Note: the PDK is modified. The flow below ran on ASAP7 with modified .lib files, in which the cells' delays, pin capacitances and power were randomly rescaled. The results are therefore not those of the original ASAP7. The other PDK files (.lef, .gds, wire RC) are unchanged.

### src/rtl/game_controller_pkg.sv
// Shared definitions for the tic-tac-toe game sequencer: cell codes, view
// mode code, FSM state encoding and small cursor/tally helpers.
package game_controller_pkg;

  localparam logic [1:0] CELL_EMPTY = 2'b00;
  localparam logic [1:0] CELL_P1    = 2'b01;
  localparam logic [1:0] CELL_P2    = 2'b10;

  localparam logic MODE_GAME = 1'b0;

  typedef enum logic [1:0] {
    S_PLAY  = 2'd0,
    S_CHECK = 2'd1,
    S_OVER  = 2'd2
  } state_e;

  typedef enum logic [1:0] {
    DIR_UP,
    DIR_DOWN,
    DIR_LEFT,
    DIR_RIGHT
  } dir_e;

  // One cursor step on the row-major 3x3 board, wrapping within the row/column.
  function automatic logic [3:0] cursor_step(input logic [3:0] pos, input dir_e dir);
    logic [3:0] col;
    col = pos % 4'd3;
    unique case (dir)
      DIR_UP:    cursor_step = (pos >= 4'd3) ? pos - 4'd3 : pos + 4'd6;
      DIR_DOWN:  cursor_step = (pos <= 4'd5) ? pos + 4'd3 : pos - 4'd6;
      DIR_LEFT:  cursor_step = (col == 4'd0) ? pos + 4'd2 : pos - 4'd1;
      DIR_RIGHT: cursor_step = (col == 4'd2) ? pos - 4'd2 : pos + 4'd1;
    endcase
  endfunction

  // Tally increment that holds once the ceiling is reached.
  function automatic logic [7:0] sat_inc(input logic [7:0] value, input logic [7:0] ceiling);
    sat_inc = (value >= ceiling) ? value : value + 8'd1;
  endfunction

endpackage

### src/rtl/game_controller_win_detect.sv
// Combinational board evaluator: reports the owner of any completed line and
// whether every cell is occupied.
module game_controller_win_detect
  import game_controller_pkg::*;
(
  input  logic [17:0] grid_i,
  output logic [1:0]  winner_o,
  output logic        full_o
);

  // Cell indices of the eight lines: three rows, three columns, two diagonals.
  localparam int LINE_CELLS [24] = '{0, 1, 2,  3, 4, 5,  6, 7, 8,
                                     0, 3, 6,  1, 4, 7,  2, 5, 8,
                                     0, 4, 8,  2, 4, 6};

  // Scan every line for three equal non-empty cells, and every cell for emptiness.
  always_comb begin
    logic [1:0] a, b, c;
    // NOTE: every output of a combinational block gets a default first so no path leaves it unassigned (which would infer a latch).
    winner_o = CELL_EMPTY;
    full_o   = 1'b1;
    a        = CELL_EMPTY;
    b        = CELL_EMPTY;
    c        = CELL_EMPTY;
    for (int k = 0; k < 9; k++) begin
      if (grid_i[2*k +: 2] == CELL_EMPTY) full_o = 1'b0;
    end
    for (int l = 0; l < 8; l++) begin
      a = grid_i[2*LINE_CELLS[3*l]     +: 2];
      b = grid_i[2*LINE_CELLS[3*l + 1] +: 2];
      c = grid_i[2*LINE_CELLS[3*l + 2] +: 2];
      if ((a != CELL_EMPTY) && (a == b) && (b == c)) winner_o = a;
    end
  end

endmodule

### src/rtl/game_controller.sv
// Tic-tac-toe sequencer: cursor movement, mark placement, win/tie evaluation
// and saturating tallies. All outputs come straight from registers.
module game_controller
  import game_controller_pkg::*;
#(
  parameter int CURSOR_INIT = 4,
  parameter int MAX_SCORE   = 99
) (
  input  logic        clk,
  input  logic        rst_n,
  input  logic        btnUp,
  input  logic        btnDown,
  input  logic        btnLeft,
  input  logic        btnRight,
  input  logic        btnSel,
  input  logic        btnMode,
  output logic [3:0]  cursorPos,
  output logic [17:0] gridContents,
  output logic        mode,
  output logic [7:0]  p1Score,
  output logic [7:0]  p2Score,
  output logic [7:0]  ties,
  output logic        turn,
  output logic        gameOver
);

  localparam logic [3:0] CURSOR_RST = 4'(CURSOR_INIT);
  localparam logic [7:0] SCORE_MAX  = 8'(MAX_SCORE);

  state_e      state_q, state_d;
  logic [17:0] grid_q, grid_d;
  logic [3:0]  cursor_q, cursor_d;
  logic        mode_q, mode_d;
  logic [7:0]  p1_q, p1_d;
  logic [7:0]  p2_q, p2_d;
  logic [7:0]  ties_q, ties_d;
  logic        turn_q, turn_d;
  logic        starter_q, starter_d;

  logic [1:0]  winner;
  logic        full;
  logic [4:0]  cell_lsb;

  assign cell_lsb = {cursor_q, 1'b0};

  game_controller_win_detect u_win_detect (
    .grid_i   (grid_q),
    .winner_o (winner),
    .full_o   (full)
  );

  // Next-state logic: view toggle, cursor moves, mark placement, game evaluation, restart.
  always_comb begin
    state_d   = state_q;
    grid_d    = grid_q;
    cursor_d  = cursor_q;
    mode_d    = mode_q ^ btnMode;
    p1_d      = p1_q;
    p2_d      = p2_q;
    ties_d    = ties_q;
    turn_d    = turn_q;
    starter_d = starter_q;

    unique case (state_q)
      S_PLAY: begin
        if (mode_q == MODE_GAME) begin
          if (btnSel) begin
            // Select consumes the cycle even on an occupied cell, so moves are dropped.
            if (grid_q[cell_lsb +: 2] == CELL_EMPTY) begin
              grid_d[cell_lsb +: 2] = turn_q ? CELL_P2 : CELL_P1;
              state_d               = S_CHECK;
            end
          end else if (btnUp) begin
            cursor_d = cursor_step(cursor_q, DIR_UP);
          end else if (btnDown) begin
            cursor_d = cursor_step(cursor_q, DIR_DOWN);
          end else if (btnLeft) begin
            cursor_d = cursor_step(cursor_q, DIR_LEFT);
          end else if (btnRight) begin
            cursor_d = cursor_step(cursor_q, DIR_RIGHT);
          end
        end
      end

      S_CHECK: begin
        // Only the player who just moved can have completed a line.
        if (winner != CELL_EMPTY) begin
          if (winner == CELL_P1) p1_d = sat_inc(p1_q, SCORE_MAX);
          else                   p2_d = sat_inc(p2_q, SCORE_MAX);
          state_d = S_OVER;
        end else if (full) begin
          ties_d  = sat_inc(ties_q, SCORE_MAX);
          state_d = S_OVER;
        end else begin
          turn_d  = ~turn_q;
          state_d = S_PLAY;
        end
      end

      S_OVER: begin
        if (btnSel) begin
          grid_d    = '0;
          cursor_d  = CURSOR_RST;
          starter_d = ~starter_q;
          turn_d    = ~starter_q;
          state_d   = S_PLAY;
        end
      end

      default: state_d = S_PLAY;
    endcase
  end

  // State registers with synchronous active-low reset.
  always_ff @(posedge clk) begin
    // NOTE: sequential state uses non-blocking assignments so every register samples pre-edge values.
    if (!rst_n) begin
      state_q   <= S_PLAY;
      grid_q    <= '0;
      cursor_q  <= CURSOR_RST;
      mode_q    <= 1'b0;
      p1_q      <= '0;
      p2_q      <= '0;
      ties_q    <= '0;
      turn_q    <= 1'b0;
      starter_q <= 1'b0;
    end else begin
      state_q   <= state_d;
      grid_q    <= grid_d;
      cursor_q  <= cursor_d;
      mode_q    <= mode_d;
      p1_q      <= p1_d;
      p2_q      <= p2_d;
      ties_q    <= ties_d;
      turn_q    <= turn_d;
      starter_q <= starter_d;
    end
  end

  assign cursorPos    = cursor_q;
  assign gridContents = grid_q;
  assign mode         = mode_q;
  assign p1Score      = p1_q;
  assign p2Score      = p2_q;
  assign ties         = ties_q;
  assign turn         = turn_q;
  assign gameOver     = (state_q == S_OVER);

endmodule

### config.mk
export PLATFORM = asap7
export DESIGN_NAME = game_controller
export DESIGN_NICKNAME = d
export VERILOG_FILES = /design/src/rtl/game_controller_pkg.sv /design/src/rtl/game_controller_win_detect.sv /design/src/rtl/game_controller.sv
export SDC_FILE = /design/constraint.sdc
export NUM_CORES = 1
export LEC_CHECK = 0
export ABC_AREA = 1
export BUFFER_PORTS_ARGS = -buffer_cell BUFx2_ASAP7_75t_R
export CAP_MARGIN = 0
export CORE_UTILIZATION = 50
export CORNER = WC
export DETAILED_ROUTE_END_ITERATION = 10
export PLACE_DENSITY_LB_ADDON = 0.2
export SLEW_MARGIN = 20
export SYNTH_ARGS = -nofsm -noshare
export SYNTH_HDL_FRONTEND = slang
export SYNTH_SLANG_ARGS = --single-unit
export TNS_END_PERCENT = 100
export WC_NLDM_LIB_FILES = /design/modified/asap7sc7p5t_AO_RVT_SS_nldm_211120.lib /design/modified/asap7sc7p5t_INVBUF_RVT_SS_nldm_220122.lib /design/modified/asap7sc7p5t_OA_RVT_SS_nldm_211120.lib /design/modified/asap7sc7p5t_SIMPLE_RVT_SS_nldm_211120.lib /design/modified/asap7sc7p5t_SEQ_RVT_SS_nldm_220123.lib
### constraint.sdc
# times in ps, capacitances in fF
create_clock -name clk -period 1165 [get_ports clk]
set_input_delay 174.75 -clock clk [delete_from_list [all_inputs] [get_ports clk]]
set_output_delay 174.75 -clock clk [all_outputs]
set_load 2 [all_outputs]
### asap7_excerpts/config.mk
# From asap7/config.mk (excerpt)
# A value set with ?= is a default, which the design's own settings replace.
export DONT_USE_CELLS          = *x1p*_ASAP7* *xp*_ASAP7*
export DONT_USE_CELLS          += SDF* ICG*
export IO_PLACER_H             ?= M4
export IO_PLACER_V             ?= M5
export MIN_ROUTING_LAYER       ?= M2
export MIN_CLK_ROUTING_LAYER   ?= M4
export MAX_ROUTING_LAYER       ?= M7
### asap7_excerpts/tech.lef
# From asap7/lef/asap7_tech_1x_201209.lef (excerpt)
LAYER M1
  TYPE ROUTING ;
  DIRECTION VERTICAL ;
  PITCH 0.036 ;
  WIDTH 0.018 ;
END M1
LAYER M2
  TYPE ROUTING ;
  DIRECTION HORIZONTAL ;
  WIDTH 0.018 ;
  PITCH 0.045 0.036 ;
END M2
LAYER M3
  TYPE ROUTING ;
  DIRECTION VERTICAL ;
  PITCH 0.036 ;
  WIDTH 0.018 ;
END M3
LAYER M4
  TYPE ROUTING ;
  DIRECTION HORIZONTAL ;
  PITCH 0.048 ;
  WIDTH 0.024 ;
END M4
LAYER M5
  TYPE ROUTING ;
  DIRECTION VERTICAL ;
  PITCH 0.048 ;
  WIDTH 0.024 ;
END M5
LAYER M6
  TYPE ROUTING ;
  DIRECTION HORIZONTAL ;
  PITCH 0.064 ;
  WIDTH 0.032 ;
END M6
LAYER M7
  TYPE ROUTING ;
  DIRECTION VERTICAL ;
  PITCH 0.064 ;
  WIDTH 0.032 ;
  TYPE ROUTING ;
  DIRECTION VERTICAL ;
END M7
# From asap7/lef/asap7sc7p5t_28_R_1x_220121a.lef (excerpt)
SITE asap7sc7p5t
  CLASS CORE ;
  SIZE 0.054 BY 0.270 ;
END asap7sc7p5t
### asap7_excerpts/setRC.tcl
# From asap7/setRC.tcl (excerpt)
# kohm/um and fF/um, for estimates until the routed wires are extracted.
set_layer_rc -layer M2 -resistance 4.62311E-02 -capacitance 1.84542E-01
set_layer_rc -layer M3 -resistance 3.63251E-02 -capacitance 1.53955E-01
set_layer_rc -layer M4 -resistance 2.03083E-02 -capacitance 1.89434E-01
set_layer_rc -layer M5 -resistance 1.93005E-02 -capacitance 1.71593E-01
set_layer_rc -layer M6 -resistance 1.18619E-02 -capacitance 1.76146E-01
set_layer_rc -layer M7 -resistance 1.25311E-02 -capacitance 1.47030E-01
set_wire_rc -signal -resistance 3.23151E-02 -capacitance 1.73323E-01
set_wire_rc -clock -resistance 5.13971E-02 -capacitance 1.44549E-01
### asap7_excerpts/modified/cells.lib
/* modified .lib (not the original values) */
/* An excerpt, not the whole library; the values are the modified ones that the flow read. It holds,
   for a selection of cell families, the type with the most instances after synthesis of run 1. Some
   cells of the worst setup path after synthesis of run 1 are included. Delay tables are given for
   some arcs of that path, cut to the rows and columns near its slews and loads. The other tables
   are samples, cut to their first index points. Units and nominal conditions, the same in each
   file, are given once. Everything else is left out. */
/* /design/modified/asap7sc7p5t_AO_RVT_SS_nldm_211120.lib (modified) */
library (asap7sc7p5t_AO_RVT_SS_nldm_211120) {
  delay_model : table_lookup;
  capacitive_load_unit (1,ff);
  leakage_power_unit : "1pW";
  time_unit : "1ps";
  voltage_unit : "1V";
  input_threshold_pct_fall : 50;
  input_threshold_pct_rise : 50;
  nom_voltage : 0.63;
  output_threshold_pct_fall : 50;
  output_threshold_pct_rise : 50;
  slew_lower_threshold_pct_fall : 10;
  slew_lower_threshold_pct_rise : 10;
  slew_upper_threshold_pct_fall : 90;
  slew_upper_threshold_pct_rise : 90;
  lu_table_template (delay_template_7x7_x1) {
    variable_1 : input_net_transition;
    variable_2 : total_output_net_capacitance;
  }
  cell (AO21x1_ASAP7_75t_R) {
    area : 0.08748;
    leakage_power () {
      value : 1499.84;
    }
    pin (Y) {
      direction : output;
      function : "(A1 * A2) + (B)";
    }
    pin (A1) {
      direction : input;
      capacitance : 0.663713;
      rise_capacitance : 0.663713;
      fall_capacitance : 0.654107;
    }
    pin (A2) {
      direction : input;
      capacitance : 0.681445;
      rise_capacitance : 0.681138;
      fall_capacitance : 0.681445;
    }
    pin (B) {
      direction : input;
      capacitance : 0.682592;
      rise_capacitance : 0.67769;
      fall_capacitance : 0.682592;
    }
  }
  cell (AOI21x1_ASAP7_75t_R) {
    area : 0.11664;
    pin (Y) {
      direction : output;
      function : "(!A1 * !B) + (!A2 * !B)";
      timing () {
        related_pin : "A2";
        timing_sense : negative_unate;
        timing_type : combinational;
        cell_rise (delay_template_7x7_x1) {
          index_1 ("10, 20");
          index_2 ("2.88, 5.76");
          values ( \
            "29.7592, 47.8274", \
            "32.3544, 50.4415" \
          );
        }
      }
    }
    pin (A1) {
      direction : input;
      capacitance : 1.32799;
      rise_capacitance : 1.31684;
      fall_capacitance : 1.32799;
    }
    pin (A2) {
      direction : input;
      capacitance : 1.1421;
      rise_capacitance : 1.1421;
      fall_capacitance : 1.1392;
    }
    pin (B) {
      direction : input;
      capacitance : 1.37559;
      rise_capacitance : 1.37559;
      fall_capacitance : 1.37287;
    }
  }
}
/* /design/modified/asap7sc7p5t_INVBUF_RVT_SS_nldm_220122.lib (modified) */
library (asap7sc7p5t_INVBUF_RVT_SS_nldm_211120) {
  lu_table_template (delay_template_7x7_x1) {
    variable_1 : input_net_transition;
    variable_2 : total_output_net_capacitance;
  }
  cell (BUFx2_ASAP7_75t_R) {
    area : 0.0729;
    leakage_power () {
      value : 3111.74;
    }
    pin (Y) {
      direction : output;
      function : "A";
    }
    pin (A) {
      direction : input;
      capacitance : 0.56728;
      rise_capacitance : 0.56728;
      fall_capacitance : 0.56714;
    }
  }
  cell (BUFx6f_ASAP7_75t_R) {
    area : 0.1458;
    pin (Y) {
      direction : output;
      function : "A";
      timing () {
        related_pin : "A";
        timing_sense : positive_unate;
        timing_type : combinational;
        cell_rise (delay_template_7x7_x1) {
          index_1 ("10, 20, 40");
          index_2 ("2.88, 5.76, 11.52, 23.04");
          values ( \
            "14.8074, 17.3499, 21.7484, 30.1508", \
            "17.2196, 19.6987, 24.0967, 32.4807", \
            "21.5683, 24.0317, 28.493, 36.8711" \
          );
        }
      }
    }
    pin (A) {
      direction : input;
      capacitance : 1.25355;
      rise_capacitance : 1.25355;
      fall_capacitance : 1.25218;
    }
  }
  cell (INVx1_ASAP7_75t_R) {
    area : 0.04374;
    leakage_power () {
      value : 714.23;
    }
    pin (Y) {
      direction : output;
      function : "!A";
    }
    pin (A) {
      direction : input;
      capacitance : 0.665581;
      rise_capacitance : 0.665581;
      fall_capacitance : 0.664829;
    }
  }
  cell (INVx4_ASAP7_75t_R) {
    area : 0.08748;
    pin (Y) {
      direction : output;
      function : "!A";
      timing () {
        related_pin : "A";
        timing_sense : negative_unate;
        timing_type : combinational;
        cell_fall (delay_template_7x7_x1) {
          index_1 ("20, 40");
          index_2 ("5.76, 11.52");
          values ( \
            "13.1591, 18.7503", \
            "17.9295, 24.6814" \
          );
        }
      }
    }
    pin (A) {
      direction : input;
      capacitance : 2.49658;
      rise_capacitance : 2.49658;
      fall_capacitance : 2.49438;
    }
  }
}
/* /design/modified/asap7sc7p5t_OA_RVT_SS_nldm_211120.lib (modified) */
library (asap7sc7p5t_OA_RVT_SS_nldm_211120) {
  lu_table_template (delay_template_7x7_x1) {
    variable_1 : input_net_transition;
    variable_2 : total_output_net_capacitance;
  }
  cell (OA21x2_ASAP7_75t_R) {
    area : 0.10206;
    leakage_power () {
      value : 2720.29;
    }
    pin (Y) {
      direction : output;
      function : "(A1 * B) + (A2 * B)";
      timing () {
        related_pin : "A1";
        timing_sense : positive_unate;
        timing_type : combinational;
        cell_fall (delay_template_7x7_x1) {
          index_1 ("5, 10, 20, 40");
          index_2 ("1.44, 2.88");
          values ( \
            "39.9846, 45.8088", \
            "41.352, 47.1727", \
            "43.8765, 49.7146", \
            "49.0974, 54.897" \
          );
        }
      }
    }
    pin (A1) {
      direction : input;
      capacitance : 0.620736;
      rise_capacitance : 0.615081;
      fall_capacitance : 0.620736;
    }
    pin (A2) {
      direction : input;
      capacitance : 0.656938;
      rise_capacitance : 0.656938;
      fall_capacitance : 0.655995;
    }
    pin (B) {
      direction : input;
      capacitance : 0.643246;
      rise_capacitance : 0.643246;
      fall_capacitance : 0.635912;
    }
  }
}
/* /design/modified/asap7sc7p5t_SIMPLE_RVT_SS_nldm_211120.lib (modified) */
library (asap7sc7p5t_SIMPLE_RVT_SS_nldm_211120) {
  lu_table_template (delay_template_7x7_x1) {
    variable_1 : input_net_transition;
    variable_2 : total_output_net_capacitance;
  }
  power_lut_template (power_template_7x7_x1) {
    variable_1 : input_transition_time;
    variable_2 : total_output_net_capacitance;
  }
  cell (AND2x2_ASAP7_75t_R) {
    area : 0.08748;
    leakage_power () {
      value : 2732.74;
    }
    pin (Y) {
      direction : output;
      function : "(A * B)";
      internal_power () {
        related_pin : "B";
        rise_power (power_template_7x7_x1) {
          index_1 ("5, 10, 20");
          index_2 ("1.44, 2.88");
          values ( \
            "0.0944166, 0.0985306", \
            "0.093262, 0.0971033", \
            "0.0908473, 0.0944051" \
          );
        }
      }
    }
    pin (A) {
      direction : input;
      capacitance : 0.447496;
      rise_capacitance : 0.447496;
      fall_capacitance : 0.437154;
    }
    pin (B) {
      direction : input;
      capacitance : 0.490388;
      rise_capacitance : 0.489888;
      fall_capacitance : 0.490388;
    }
  }
  cell (AND3x1_ASAP7_75t_R) {
    area : 0.08748;
    pin (Y) {
      direction : output;
      function : "(A * B * C)";
      timing () {
        related_pin : "B";
        timing_sense : positive_unate;
        timing_type : combinational;
        cell_rise (delay_template_7x7_x1) {
          index_1 ("20, 40, 80");
          index_2 ("0.72, 1.44, 2.88");
          values ( \
            "29.8891, 34.5889, 42.7928", \
            "33.6634, 38.3376, 46.5285", \
            "39.7786, 44.6502, 53.0302" \
          );
        }
      }
    }
    pin (A) {
      direction : input;
      capacitance : 0.548668;
      rise_capacitance : 0.547046;
      fall_capacitance : 0.548668;
    }
    pin (B) {
      direction : input;
      capacitance : 0.511133;
      rise_capacitance : 0.511133;
      fall_capacitance : 0.501984;
    }
    pin (C) {
      direction : input;
      capacitance : 0.510343;
      rise_capacitance : 0.510343;
      fall_capacitance : 0.499426;
    }
  }
  cell (NAND2x1_ASAP7_75t_R) {
    area : 0.08748;
    leakage_power () {
      value : 917.91;
    }
    pin (Y) {
      direction : output;
      function : "(!A) + (!B)";
      timing () {
        related_pin : "B";
        timing_sense : negative_unate;
        timing_type : combinational;
        cell_rise (delay_template_7x7_x1) {
          index_1 ("5, 10, 20, 40");
          index_2 ("0.72, 1.44, 2.88");
          values ( \
            "8.29085, 11.5712, 17.8822", \
            "9.35394, 12.6719, 19.0031", \
            "11.7572, 14.9542, 21.3508", \
            "15.4807, 19.6898, 26.2791" \
          );
        }
      }
      internal_power () {
        related_pin : "B";
        rise_power (power_template_7x7_x1) {
          index_1 ("5, 10, 20");
          index_2 ("0.72, 1.44, 2.88");
          values ( \
            "0.125416, 0.129338, 0.132192", \
            "0.120265, 0.125177, 0.128579", \
            "0.116265, 0.118914, 0.123874" \
          );
        }
      }
    }
    pin (A) {
      direction : input;
      capacitance : 1.22087;
      rise_capacitance : 1.22087;
      fall_capacitance : 1.17799;
    }
    pin (B) {
      direction : input;
      capacitance : 1.22027;
      rise_capacitance : 1.22014;
      fall_capacitance : 1.22027;
    }
  }
  cell (NOR2x1_ASAP7_75t_R) {
    area : 0.08748;
    leakage_power () {
      value : 2285.78;
    }
    pin (Y) {
      direction : output;
      function : "(!A * !B)";
      timing () {
        related_pin : "A";
        timing_sense : negative_unate;
        timing_type : combinational;
        cell_rise (delay_template_7x7_x1) {
          index_1 ("5, 10");
          index_2 ("0.72, 1.44, 2.88");
          values ( \
            "13.8053, 18.4089, 27.5156", \
            "15.421, 20.0588, 29.2029" \
          );
        }
      }
    }
    pin (A) {
      direction : input;
      capacitance : 0.846185;
      rise_capacitance : 0.821783;
      fall_capacitance : 0.846185;
    }
    pin (B) {
      direction : input;
      capacitance : 0.860089;
      rise_capacitance : 0.860089;
      fall_capacitance : 0.858538;
    }
  }
  cell (OR3x1_ASAP7_75t_R) {
    area : 0.08748;
    leakage_power () {
      value : 1922.78;
    }
    pin (Y) {
      direction : output;
      function : "(A) + (B) + (C)";
      timing () {
        related_pin : "B";
        timing_sense : positive_unate;
        timing_type : combinational;
        cell_fall (delay_template_7x7_x1) {
          index_1 ("10, 20, 40");
          index_2 ("0.72, 1.44");
          values ( \
            "30.0271, 33.8321", \
            "31.4774, 35.2862", \
            "34.4805, 38.2994" \
          );
        }
      }
    }
    pin (A) {
      direction : input;
      capacitance : 0.560163;
      rise_capacitance : 0.560163;
      fall_capacitance : 0.559408;
    }
    pin (B) {
      direction : input;
      capacitance : 0.521121;
      rise_capacitance : 0.514395;
      fall_capacitance : 0.521121;
    }
    pin (C) {
      direction : input;
      capacitance : 0.521652;
      rise_capacitance : 0.51254;
      fall_capacitance : 0.521652;
    }
  }
  cell (XOR2x2_ASAP7_75t_R) {
    area : 0.16038;
    leakage_power () {
      value : 3423.19;
    }
    pin (Y) {
      direction : output;
      function : "(A * !B) + (!A * B)";
      timing () {
        related_pin : "A";
        timing_sense : positive_unate;
        timing_type : combinational;
        when : "!B";
        cell_rise (delay_template_7x7_x1) {
          index_1 ("5, 10");
          index_2 ("1.44, 2.88, 5.76");
          values ( \
            "29.8049, 35.3138, 44.8057", \
            "31.1191, 36.6163, 46.1015" \
          );
        }
      }
    }
    pin (A) {
      direction : input;
      capacitance : 1.00823;
      rise_capacitance : 0.932373;
      fall_capacitance : 1.00823;
    }
    pin (B) {
      direction : input;
      capacitance : 1.07238;
      rise_capacitance : 1.07238;
      fall_capacitance : 1.06285;
    }
  }
}
/* /design/modified/asap7sc7p5t_SEQ_RVT_SS_nldm_220123.lib (modified) */
library (asap7sc7p5t_SEQ_RVT_SS_nldm_220123) {
  lu_table_template (delay_template_7x7) {
    variable_1 : input_net_transition;
    variable_2 : total_output_net_capacitance;
  }
  power_lut_template (passive_power_template_7x1) {
    variable_1 : input_transition_time;
  }
  cell (DFFHQNx1_ASAP7_75t_R) {
    area : 0.2916;
    leakage_power () {
      value : 5477.94;
    }
    pin (QN) {
      direction : output;
      function : "IQN";
      timing () {
        related_pin : "CLK";
        timing_sense : non_unate;
        timing_type : rising_edge;
        cell_rise (delay_template_7x7) {
          index_1 ("5, 10");
          index_2 ("2.88, 5.76");
          values ( \
            "60.5518, 74.9074", \
            "61.7811, 76.1342" \
          );
        }
      }
    }
    pin (CLK) {
      direction : input;
      capacitance : 0.442172;
      rise_capacitance : 0.442101;
      fall_capacitance : 0.442172;
      internal_power () {
        when : "(!D * !QN)";
        fall_power (passive_power_template_7x1) {
          index_1 ("5, 10, 20");
          values ( \
            "0.428737, 0.426739, 0.422847" \
          );
        }
      }
    }
    pin (D) {
      direction : input;
      capacitance : 0.519479;
      rise_capacitance : 0.519479;
      fall_capacitance : 0.51347;
    }
    ff (IQN,IQNN) {
      clocked_on : "CLK";
      next_state : "!D";
    }
  }
}
Results with the modified .lib:
Word level (Yosys, flattened, before mapping)
Cells that the tools add are included.

Word-level logic and storage cells: 157. Register bits after elaboration: 51. Output and inout port bits: 49. Input port bits: 8.

Reductions and logical operators: 44. Div/mod/pow operators: 1. Bitwise gates (word level): 8. Mux-type cells: 47. Order comparisons: 5. Shifts and indexed selects: 3. Add/subtract/negate cells: 12. Eq/ne operators: 28.

Operator list (count): 18-bit two-way mux (4); 4-bit two-way mux (11); 18-bit one-hot mux with 2 select lines (1); 2-bit == test (16); 2-bit two-way mux (15); 8-bit by 1-bit adder with 8-bit output (second input constant) (3); 8-bit by 7-bit >= comparator with 1-bit output (second input constant) (3); 2-bit logical NOT (11); 4-bit AND reduction (5); 18-bit bitwise mux (1); 2-bit by 7-bit variable shift with 18-bit output (first input constant) (1); 18-bit by 6-bit variable part select with 2-bit output (1); 2-bit by 7-bit variable part select with 18-bit output (1); 1-bit logical AND (16); 2-bit nonzero test (8); 2-bit != test (second input constant) (7); 1-bit two-way mux (12); 5-bit AND reduction (2); 4-bit by 2-bit adder with 4-bit output (second input constant) (2); 4-bit one-hot mux with 2 select lines (1); 4-bit by 2-bit subtractor with 4-bit output (second input constant) (2); 5-bit negation with 7-bit output (1); 1-bit inverter (7); 2-bit one-hot mux with 3 select lines (1); 15 further kinds (16).

Logic depth before layout (Yosys ltp)
Gate-level depths: netlist of run 1.

Word-level depth: 14. Mapped depth: 18. Gate-level depth less buffers: 17.

Modules after synthesis
A second synthesis of run 1 with hierarchy kept.

Cells, all modules: 586. Area, all modules: 66.091 um2.

By module, submodules not included: game_controller (instances 1, area an instance 54.923 um2, cells an instance 470); game_controller_win_detect (instances 1, area an instance 11.168 um2, cells an instance 116).

Least setup slack after synthesis of run 1
Ideal clock, no wire load.

Path kind: flip-flop to flip-flop. Start: register grid_q[11], in the netlist gridContents[11]. End: register ties_q[0], in the netlist ties[0]. Buffers on the path: 1. Slack: 720.0 ps. Arrival time: 425.8 ps. Stages on the path, launching flop included: 14. Cells stage by stage: DFFHQNx1 > INVx2 > OR3x1 > OA21x2 > AO21x2 > OA21x2 > NAND2x1 > NAND2x1 > AOI21x1 > AND3x1 > BUFx6f > INVx4 > NAND2x1 > AND3x2.

Word-level cells in the longest chain between the ends: 12.

Ends and longest elaborated chain: start, declared (line game_controller.sv:31) `logic [17:0] grid_q, grid_d;`; start signal, assigned (line game_controller.sv:129) `grid_q <= grid_d;`; 2-bit == test (line game_controller_win_detect.sv:32) `if ((a != CELL_EMPTY) && (a == b) && (b == c)) winner_o = a;`; 1-bit logical AND (line game_controller_win_detect.sv:32); 2-bit two-way mux (7 in series) (line game_controller_win_detect.sv:32); 2-bit nonzero test (line game_controller.sv:87) `if (winner != CELL_EMPTY) begin`; 1-bit inverter (no line); 4-bit AND reduction (no line) *; end signal, assigned (line game_controller.sv:134) `ties_q <= ties_d;`; end, declared (line game_controller.sv:36) `logic [7:0] ties_q, ties_d;`.

Every way passes the cells marked *; elsewhere a longest branch is shown, timed or not. A chain may end at the register's enable or synchronous reset.

Final worst setup path of run 1
Start: register grid_q[5], in the netlist gridContents[5]. End: register p2_q[0], in the netlist p2Score[0].

Word-level cells in the longest chain between the ends: 13.

Ends and longest elaborated chain: 2-bit == test (line game_controller_win_detect.sv:32); 1-bit logical AND (line game_controller_win_detect.sv:32); 2-bit two-way mux (7 in series) (line game_controller_win_detect.sv:32); 2-bit two-way mux * (line game_controller_win_detect.sv:32); 2-bit by 1-bit == test with 1-bit output (line game_controller.sv:88) `if (winner == CELL_P1) p1_d = sat_inc(p1_q, SCORE_MAX);`; 1-bit inverter (no line); 4-bit AND reduction (no line) *; end signal, assigned (line game_controller.sv:133) `p2_q <= p2_d;`; end, declared (line game_controller.sv:35) `logic [7:0] p2_q, p2_d;`.

Marks and branches as above.

Cells and area after synthesis of run 1, for the excerpt's cell types
Cells by type: NAND2x1 (count 96, total area 8.398 um2); INVx1 (count 68, total area 2.974 um2); DFFHQNx1 (count 51, total area 14.872 um2); AND2x2 (count 43, total area 3.762 um2); AO21x1 (count 40, total area 3.499 um2); OR3x1 (count 39, total area 3.412 um2); AOI21x1 (count 32, total area 3.732 um2); AND3x1 (count 27, total area 2.362 um2); NOR2x1 (count 27, total area 2.362 um2); OA21x2 (count 25, total area 2.552 um2); XOR2x2 (count 18, total area 2.887 um2); BUFx2 (count 15, total area 1.094 um2); BUFx6f (count 3, total area 0.437 um2); INVx4 (count 1, total area 0.087 um2); other types (26) (count 71, total area 8.558 um2); total (count 556, total area 60.988 um2).

Slew, load and delay along the worst setup path after synthesis of run 1
Ideal clock, no wire load.

Path kind: flip-flop to flip-flop. Clock arrival at the launching flip-flop: 0.0 ps.

Arc by arc: DFFHQNx1 (arc CLK->QN, edge in and out rise->rise, slew at the input 0.0 ps, load 4.50 fF, arc delay 67.4 ps, arrival at the output 67.4 ps); INVx2 (arc A->Y, edge in and out rise->fall, slew at the input 54.7 ps, load 2.52 fF, arc delay 18.9 ps, arrival at the output 86.3 ps); OR3x1 (arc B->Y, edge in and out fall->fall, slew at the input 19.7 ps, load 0.62 fF, arc delay 30.9 ps, arrival at the output 117.2 ps); OA21x2 (arc A1->Y, edge in and out fall->fall, slew at the input 12.5 ps, load 1.54 fF, arc delay 42.4 ps, arrival at the output 159.6 ps); AO21x2 (arc B->Y, edge in and out fall->fall, slew at the input 20.3 ps, load 3.80 fF, arc delay 49.8 ps, arrival at the output 209.4 ps); OA21x2 (arc B->Y, edge in and out fall->fall, slew at the input 29.1 ps, load 1.22 fF, arc delay 36.1 ps, arrival at the output 245.5 ps); NAND2x1 (arc B->Y, edge in and out fall->rise, slew at the input 18.7 ps, load 1.22 fF, arc delay 13.7 ps, arrival at the output 259.2 ps); NAND2x1 (arc B->Y, edge in and out rise->fall, slew at the input 18.8 ps, load 2.36 fF, arc delay 14.0 ps, arrival at the output 273.2 ps); AOI21x1 (arc A2->Y, edge in and out fall->rise, slew at the input 18.5 ps, load 3.14 fF, arc delay 33.6 ps, arrival at the output 306.9 ps); AND3x1 (arc B->Y, edge in and out rise->rise, slew at the input 54.8 ps, load 1.25 fF, arc delay 39.4 ps, arrival at the output 346.3 ps); BUFx6f (arc A->Y, edge in and out rise->rise, slew at the input 22.6 ps, load 10.48 fF, arc delay 23.9 ps, arrival at the output 370.2 ps); INVx4 (arc A->Y, edge in and out rise->fall, slew at the input 20.4 ps, load 7.32 fF, arc delay 14.8 ps, arrival at the output 385.0 ps); NAND2x1 (arc B->Y, edge in and out fall->rise, slew at the input 17.3 ps, load 0.55 fF, arc delay 10.3 ps, arrival at the output 395.3 ps); AND3x2 (arc A->Y, edge in and out rise->rise, slew at the input 16.4 ps, load 0.52 fF, arc delay 30.5 ps, arrival at the output 425.8 ps).

Arrival time: 425.8 ps. Required time: 1145.8 ps. Slack: 720.0 ps.

Results with the modified .lib:
==> flow_summary.ini, run 1 <==
[yosys]
async_flop_share_pct = 0
netlist_top_cells_count = 96 x NAND2x1, 68 x INVx1, 51 x DFFHQNx1
ys.warnings.count = 1
synth_most_common_cell = NAND2x1
synth.distinct_cells = 40
synth_top_cell_by_area = DFFHQNx1
synthFlopType = DFFHQNx1
synth_area_leaders = DFFHQNx1 24%, NAND2x1 14%, AND2x2 6.2%
synth_nets = 564
yosysSeqAreaShare_pct = 24.38
avgSynthCellArea_um2 = 0.1097
postSynthCellCount = 556
synth_area_um2 = 60.99
yosys.area.top_type_share_pct = 24.38
ys_seq_elements = 51

[power_and_ir_drop]
total_power_mw = 0.09902
power_density_nw_per_um2 = 1497
swShare_pct = 36.50
combPwrFrac_pct = 33.5
switchingPower_mw = 0.03615
p_seq_share_pct = 44.6
cellLeakagePower_nw = 1171
p_int_mw = 0.06170
vdd.ir_drop.worst_mv = 0.6884
pwr-share-clk_pct = 21.9

[routing]
remaining_drc_errors = 0
first_pass_iters = 4
routed_wirelength_um = 1243
vias = 4598
final_antenna_net_count = 0
drt_iter0_drc = 103
drt-wirelength-per-cell_um = 1.831
post_drt_via_cell_ratio = 6.772

[global_route]
grt_max_degree = 23
grt_pass1_wl_um = 2007
grt_pass1_vias = 4345
overflow = 0
grt_use_total_pct = 9.054

[place]
io_buffers = 56
place_hpwl_um = 1001
placed_cell_area_um2 = 65.49
placed_cells = 672
post-place-ws_ps = 592.8
gp_congestion = 0.5580

[worst_setup_path]
worst-path-max-fanout = 9
crit_chain = INVx8, OR3x1, OA21x2, AO21x2, OA21x2, NAND2x1, AOI21x1, AOI21x1, NAND2x2, AND2x4, NOR2x2
critPathSlowestCell = AOI21x1
worst_ep_arrival_time_ps = 617
rr_worst_depth = 11
critPathKind = register to register
cp-start-kind = register
cp_data_required_time_ps = 1210
endpoint_kind = register
critPathMaxStageDelay_ps = 116

[clock_network]
insertion_delay_ps = 56
cts_tree = done
htreeDepth = 2
cts.path.max_buffers = 2
ctsHoldBuffers = 0
cts.sinks = 51
cts.clk_slew.worst_paths_ps = 29
cts_setup_buffers = 0
cts_buffers = 5
cts_resized = 0
cts_root_buffer = BUFx4

[sta]
hold_viol = 0
setup_viol = 0
max_clock_freq_mhz = 1747
worst_slew_pin_slew_ps = 233.1
slew_violations = 0
grt_setup_unrepaired = no
fin_crit_sh_pct = 49.14
setup_slack_ps = 592.6
max-slew-margin-rel_pct = 27.15
skew_ps = 4.094
finalCriticalPeriod_ps = 572.4
tns_ps = 0

[die]
die_h_um = 13.04
ios = 57
initial_core_util_pct = 51.26
core_region_area_um2 = 119.0
die_w_um = 13.04
die_area_um2 = 170.1
rows = 40

[finish]
final_cell_area_um2 = 66.15
drive_gt1_share_pct = 30.22
layout.nets = 607
instances_no_fill = 679
fillers = 711
antenna_cells = 0
synthToLayoutAreaGrowth_pct = 8.463

[worst_hold_path]
whs_path_depth = 1
worstHoldPathType = register to register

[status]
status = finished, final reports clean

[job]
cap_violations = 0
[layout by cell type (no fill, tap or decap), drive strengths merged, types with 3 or more instances in the layout]
cell type and n:
XOR2 18, NAND2 98, AOI21 32, NOR2 29, OAI21 9, NAND3 13
OR2 5, AND3 29, DFFHQN 51, OR4 6, OR3 39, AO21 41
OA21 25, AND5 3, BUF 62, INV 84, AND2 44
[layer usage]
layer / part of all wire, % / GRT usage, % / up-vias / wire length (um)
M7: 0 / 0 / - / 0
M6: 0 / 0 / 0 / 0
M5: 2.0 / 1.623 / 0 / 25
M4: 8.0 / 2.071 / 36 / 100
M3: 50 / 19.35 / 249 / 620
M2: 40 / 20.68 / 2435 / 495
M1: - / - / 1878 / -
[critical path, delay by kind of cell (launching register included)]
kind	cells	cell delay [ps]
flops	1	105
simple gates	5	146
buf+inv	1	19
compound gates	5	288
[power groups by stage]
stage	Sequential, mW	Clock (mW)	Combinational [mW]
floorplan	0.0435	0	0.0307
global placement	0.0455	0	0.0327
detailed placement	0.0455	0	0.0330
CTS	0.0441	0.0221	0.0331
global route	0.0442	0.0231	0.0346
finish	0.0441	0.0217	0.0332
[metrics by stage]
stage | util [%] | hold WS, ps
6_report | 55.60 | 57.75
5_1_grt | 55.60 | 58.99
4_1_cts | 55.60 | 58.19
3_5_place_dp | 55.05 | 57.50
3_3_place_gp | 55.05 | 57.58
2_1_floorplan | - | 55.80
[kinds of logic after synthesis]
family | share of synthesized area [%]
AND/OR/NAND/NOR | 41.79
AO/OA/AOI/OAI | 19.05
buffers and inverters | 9.778
flip-flops | 24.38
XOR/XNOR | 4.996
[flip-flops by register name (all words and copies together) (netlist names)]
register / cells
starter_q: 1
mode: 1
gridContents: 18
p1Score: 8
p2Score: 8
ties: 8
turn: 1
state_q: 2
cursorPos: 4
[layout make-up]
cell class	count	area, um2	share of cell area, %
tap	80	2.333	3.527
clock buffer	5	0.5103	0.7714
timing repair buffer	57	4.155	6.282
inverter	82	3.980	6.017
clock inverter	2	0.1458	0.2204
sequential	51	14.87	22.48
multi-input combinational	402	40.15	60.70
[path summary, 6_finish.rpt]
kind                         from          to  slack [ps]
setup / recovery  gridContents[5]  p2Score[0]         593
hold / removal         p2Score[7]  p2Score[7]          58
setup reg to reg  gridContents[5]  p2Score[0]         593
hold reg to reg        p2Score[7]  p2Score[7]          58
Power figures use the tool's default switching activity.
==> run 2, diff against run 1 <==
==> constraint.sdc (replaced) <==
# times in ps, capacitances in fF
create_clock -name clk -period 490 [get_ports clk]
set_input_delay 73.5 -clock clk [delete_from_list [all_inputs] [get_ports clk]]
set_output_delay 73.5 -clock clk [all_outputs]
set_load 2 [all_outputs]
Results with the modified .lib:
==> run 2 against run 1 <==
Against the previous run:
- combinational power increased to 2.6 times the previous value
- global-route usage rose by 0.25 points
- cell count is 4.6% higher
- worst hold slack worse by 4.8 ps
==> flow_summary.ini, run 2 (synthesis results as in run 1) <==
[worst_setup_path]
critPathMaxStageDelay_ps = 80
crit_end = ties[0]
r2r_start = gridContents[11]
endpoint_kind = register
rr_worst_depth = 12
regToRegSetupSlack_ps = 24
crit_chain = INVx2, OR3x1, OA21x2, AO21x2, OA21x2, NAND2x1, NAND2x1, AOI21x1, AND3x2, INVx4, NAND2x1, AND3x2
cp-start-kind = register
r2r-end = ties[0]
worst-path-max-fanout = 6
path_delay_family = compound AO/OA/AOI/OAI gates
worst_ep_arrival_time_ps = 509
startpoint = gridContents[11]
critPathSlowestCell = DFFHQNx1
crit_top_cell = NAND2x1
critPathKind = register to register
cp.buffers_inverters = 2
cp_data_required_time_ps = 534
path_depth = 12

[routing]
remaining_drc_errors = 0
wl_m4_um = 105
dr_wl_m3_um = 626
drt_iter0_drc = 74
first_pass_iters = 4
post_drt_via_cell_ratio = 6.704
drt-wirelength-per-cell_um = 1.800
wl_m2_um = 512
vias = 4760
routed_wirelength_um = 1278
final_antenna_net_count = 0

[clock_network]
cts_tree = done
cts.sinks = 51
ctsHoldBuffers = 0
htreeDepth = 2
cts_buffers = 5
cts.path.max_buffers = 2
cts_root_buffer = BUFx4
insertion_delay_ps = 57
cts.clk_slew.worst_paths_ps = 30

[place]
io_buffers = 56
post-place-ws_ps = -1.226
gp_congestion = 0.5675
placed_cell_area_um2 = 67.56
placed_cells = 700
place_hpwl_um = 1043

[sta]
grt_setup_unrepaired = no
setup_slack_ps = 24.47
finalCriticalPeriod_ps = 465.5
setup_viol = 0
worst_slew_pin_slew_ps = 148.0
max-slew-margin-rel_pct = 53.75
hold_viol = 0
holdWs_ps = 52.91
max_clock_freq_mhz = 2148
slew_violations = 0
fin_crit_sh_pct = 95.01
skew_ps = 4.237

[finish]
layout_commonest_cell = NAND2x1
mostFrequentLayoutCells = 96 x NAND2x1, 84 x BUFx2, 67 x INVx1, 50 x DFFHQNx1, 43 x AND2x2
synthToLayoutAreaGrowth_pct = 12.60
instances_no_fill = 710
drive_gt1_share_pct = 33.97
layout.nets = 637
final_cell_area_um2 = 68.67
multiInputGateArea_um2 = 40.17
largest_reg_flops = 18
antenna_cells = 0
fillers = 701
final-seq-area_um2 = 14.89

[power_and_ir_drop]
p_seq_share_pct = 41.2
combPwrFrac_pct = 34.3
vdd.ir_drop.worst_mv = 1.889
switchingPower_mw = 0.08866
swShare_pct = 35.84
cellLeakagePower_nw = 1275
p_int_mw = 0.1575
pwr-share-clk_pct = 24.5
power_density_nw_per_um2 = 3603

[worst_hold_path]
hold_start = btnSel
worstHoldPathType = primary input to register

[die]
die_h_um = 13.04
die_w_um = 13.04
initial_core_util_pct = 51.26
rows = 40
ios = 57
die_area_um2 = 170.1
core_region_area_um2 = 119.0

[global_route]
grt_use_total_pct = 9.302
grt_pass1_wl_um = 2063
grt_max_degree = 23
grt_pass1_vias = 4487
overflow = 0

[status]
status = finished, final reports clean

[job]
cap_violations = 0
run 2: cell count changes in the layout (fill, tap and decap cells not counted):
| cell | previous run | this run |
|---|---|---|
| AND3x2 | 2 | 3 |
| DFFHQNx1 | 51 | 50 |
| DFFHQNx2 | 0 | 1 |
| AND3x1 | 27 | 26 |
| BUFx3 | 0 | 2 |
| INVx5 | 1 | 2 |
| BUFx8 | 0 | 1 |
| INVx4 | 2 | 1 |
| INVx3 | 1 | 2 |
| BUFx6f | 0 | 1 |
| INVx2 | 12 | 11 |
| BUFx2 | 57 | 84 |
run 2: repair_timing:
| item | CTS | global route |
|---|---|---|
| setup buffers | 0 | 2 |
| pin swaps | 0 | 1 |
| resized for setup | 1 | 1 |
| setup endpoints to repair | 2 | 7 |
run 2: cell type report:
class	count	area share (%)
Clock buffer	6	0.9979
Clock inverter	2	0.2548
Inverter	82	5.796
Multi-Input combinational cell	402	58.49
Sequential cell	51	21.68
Tap cell	80	3.397
Timing Repair Buffer	87	9.384
run 2: worst min-delay path by stage:
| stage | cells after the start | slack, ps | endpoint |
|---|---|---|---|
| global placement | 1 | 57 | p2Score[7] |
| CTS | 3 | 52 | state_q[1] |
| global route | 3 | 52 | state_q[1] |
| detailed placement | 1 | 58 | p2Score[7] |
| finish | 3 | 53 | state_q[1] |
| floorplan | 1 | 56 | p1Score[7] |
run 2: worst reg2reg max path: stages, from the launching register on:
cell and delay (ps):
DFFHQNx1 80, INVx2 17, OR3x1 31, OA21x2 43, AO21x2 51, OA21x2 38
NAND2x1 14, NAND2x1 15, AOI21x1 37, AND3x2 59, INVx4 23, NAND2x1 13
AND3x2 31
run 2: metrics by stage:
step | TNS, ps | power (mW) | utilization [%]
5_1_grt | 0 | 0.2547 | 57.72
3_3_place_gp | 0 | 0.1888 | 56.79
2_1_floorplan | 0 | 0.1751 | -
3_5_place_dp | -1.226 | 0.1894 | 56.79
6_report | 0 | 0.2474 | 57.72
4_1_cts | 0 | 0.2479 | 57.52
run 2: power groups by stage:
stage,Combinational [mW],Sequential (mW),Clock [mW]
2_1_floorplan,0.0719,0.103,0
3_3_place_gp,0.0835,0.105,0
3_5_place_dp,0.0840,0.105,0
4_1_cts,0.0843,0.102,0.0617
5_1_grt,0.0884,0.102,0.0641
6_report,0.0847,0.102,0.0607
run 2: layer usage:
| layer | share of wire [%] | global-route usage (%) |
|---|---|---|
| M2 | 40 | 21.72 |
| M3 | 49 | 19.13 |
| M4 | 8.2 | 2.167 |
| M5 | 2.6 | 2.115 |
| M6 | 0 | 0 |
| M7 | 0 | 0 |
==> run 3, diff against run 2 <==
--- a/config.mk
+++ b/config.mk
@@ -6,11 +6,11 @@
 export NUM_CORES = 1
 export LEC_CHECK = 0
 export ABC_AREA = 1
-export BUFFER_PORTS_ARGS = -buffer_cell BUFx2_ASAP7_75t_R
 export CAP_MARGIN = 0
 export CORE_UTILIZATION = 50
 export CORNER = WC
 export DETAILED_ROUTE_END_ITERATION = 10
+export DONT_BUFFER_PORTS = 1
 export PLACE_DENSITY_LB_ADDON = 0.2
 export SLEW_MARGIN = 20
 export SYNTH_ARGS = -nofsm -noshare
Results with the modified .lib:
==> run 3 against run 2 <==
Against the previous run:
- sequential cell count is the same
- setup slack lost 6.5 ps
- power is 1.6% lower
- wire length is 2.3% higher
- fmax decreased by 1.4%
- first-iteration DRC count grew 57%
- clock-buffer cell count unchanged
- critical endpoint is now p2Score[0]
- largest power group unchanged
==> flow_summary.ini, run 3 (synthesis results as in run 1) <==
[status]
status = finished, final reports clean

[global_route]
grt_max_degree = 23
grt_pass1_wl_um = 2101
overflow = 0
grt_use_total_pct = 9.592
grt_pass1_vias = 4271

[routing]
vias = 4555
post_drt_via_cell_ratio = 6.860
first_pass_iters = 3
final_antenna_net_count = 0
remaining_drc_errors = 0
drt-wirelength-per-cell_um = 1.968
routed_wirelength_um = 1307
drt_iter0_drc = 116

[clock_network]
cts_setup_buffers = 0
cts_root_buffer = BUFx4
cts_tree = done
cts_resized = 1
cts.clk_slew.worst_paths_ps = 31
cts_buffers = 5
ctsHoldBuffers = 0
cts.sinks = 51
cts.path.max_buffers = 2
insertion_delay_ps = 56
htreeDepth = 2

[sta]
worst_slew_pin_slew_ps = 163.4
setup_viol = 0
setup_slack_ps = 18.01
hold_viol = 0
tns_ps = 0
max-slew-margin-rel_pct = 48.94
grt_setup_unrepaired = no
fin_crit_sh_pct = 96.32
max_clock_freq_mhz = 2119
slew_violations = 0
skew_ps = 3.795
finalCriticalPeriod_ps = 472.0
holdWs_ps = 18.11

[finish]
synthToLayoutAreaGrowth_pct = 7.005
mostFrequentLayoutCells = 96 x NAND2x1, 67 x INVx1, 50 x DFFHQNx1, 43 x AND2x2, 40 x AO21x1
antenna_cells = 0
layout_commonest_cell = NAND2x1
final_cell_area_um2 = 65.26
fin_util_pct = 54.85
drive_gt1_share_pct = 28.77
layout.nets = 591
instances_no_fill = 664
largest_reg_flops = 18

[job]
cap_violations = 0

[power_and_ir_drop]
power_density_nw_per_um2 = 3731
pwr-share-clk_pct = 25.1
vdd.ir_drop.worst_mv = 1.535
p_seq_share_pct = 41.7
combPwrFrac_pct = 33.2
cellLeakagePower_nw = 1120
p_int_mw = 0.1548
switchingPower_mw = 0.08755
total_power_mw = 0.2435
swShare_pct = 35.96

[worst_hold_path]
worstHoldPathType = primary input to register

[die]
core_region_area_um2 = 119.0
die_area_um2 = 170.1
rows = 40
die_h_um = 13.04
initial_core_util_pct = 51.26
die_w_um = 13.04
ios = 57

[worst_setup_path]
worst-path-max-fanout = 6
critPathMaxStageDelay_ps = 80
crit_chain = INVx8, OR3x1, OA21x2, AO21x2, OA21x2, NAND2x1, AOI21x1, AOI21x1, NAND2x2, AND2x4, NOR2x2
cp-start-kind = register
path_delay_family = compound AO/OA/AOI/OAI gates
endpoint_kind = register
critPathKind = register to register
worst_ep_arrival_time_ps = 518
cp.buffers_inverters = 1
cp_data_required_time_ps = 536
critPathSlowestCell = DFFHQNx2

[place]
placed_cell_area_um2 = 64.37
post-place-ws_ps = -1.291
placed_cells = 656
place_hpwl_um = 1050
gp_congestion = 0.5649
io_buffers = 0
-- run 3: cell types whose count changed in the layout (fill, tap and decap cells not counted) --
cell and change:
BUFx2 -46, BUFx3 +1, BUFx6f -1
-- run 3: path summary, 6_finish.rpt --
path                        start          to  slack [ps]  cells after the start
hold reg to reg        p1Score[7]  p1Score[7]          57                      1
hold / removal              rst_n     ties[0]          18                      1
setup / recovery  gridContents[5]  p2Score[0]          18                     11
setup reg to reg  gridContents[5]  p2Score[0]          18                     11
-- run 3: area by class of cell --
class | instances | area (um2)
clock inverter | 2 | 0.1750
tap | 80 | 2.333
timing repair buffer | 41 | 3.033
multi-input combinational | 402 | 40.17
sequential | 51 | 14.89
clock buffer | 6 | 0.6853
inverter | 82 | 3.980
fill | 702 | 53.71
-- run 3: per-layer routing --
metal / routed length [um] / part of all wire (%) / GRT usage (%) / vias up
M6: 0 / 0 / 0 / 0
M7: 0 / 0 / 0 / -
M4: 117 / 9.0 / 2.643 / 41
M3: 645 / 49 / 20.11 / 244
M2: 505 / 39 / 21.83 / 2423
M5: 39 / 3.0 / 1.844 / 0
M1: - / - / - / 1847
-- run 3: power groups by stage --
stage | Combinational, mW | Sequential [mW] | Clock [mW]
after CTS | 0.0805 | 0.101 | 0.0621
after global placement | 0.0797 | 0.105 | 0
after global routing | 0.0844 | 0.102 | 0.0646
after detailed placement | 0.0802 | 0.105 | 0
final | 0.0809 | 0.101 | 0.0612
after floorplan | 0.0719 | 0.103 | 0
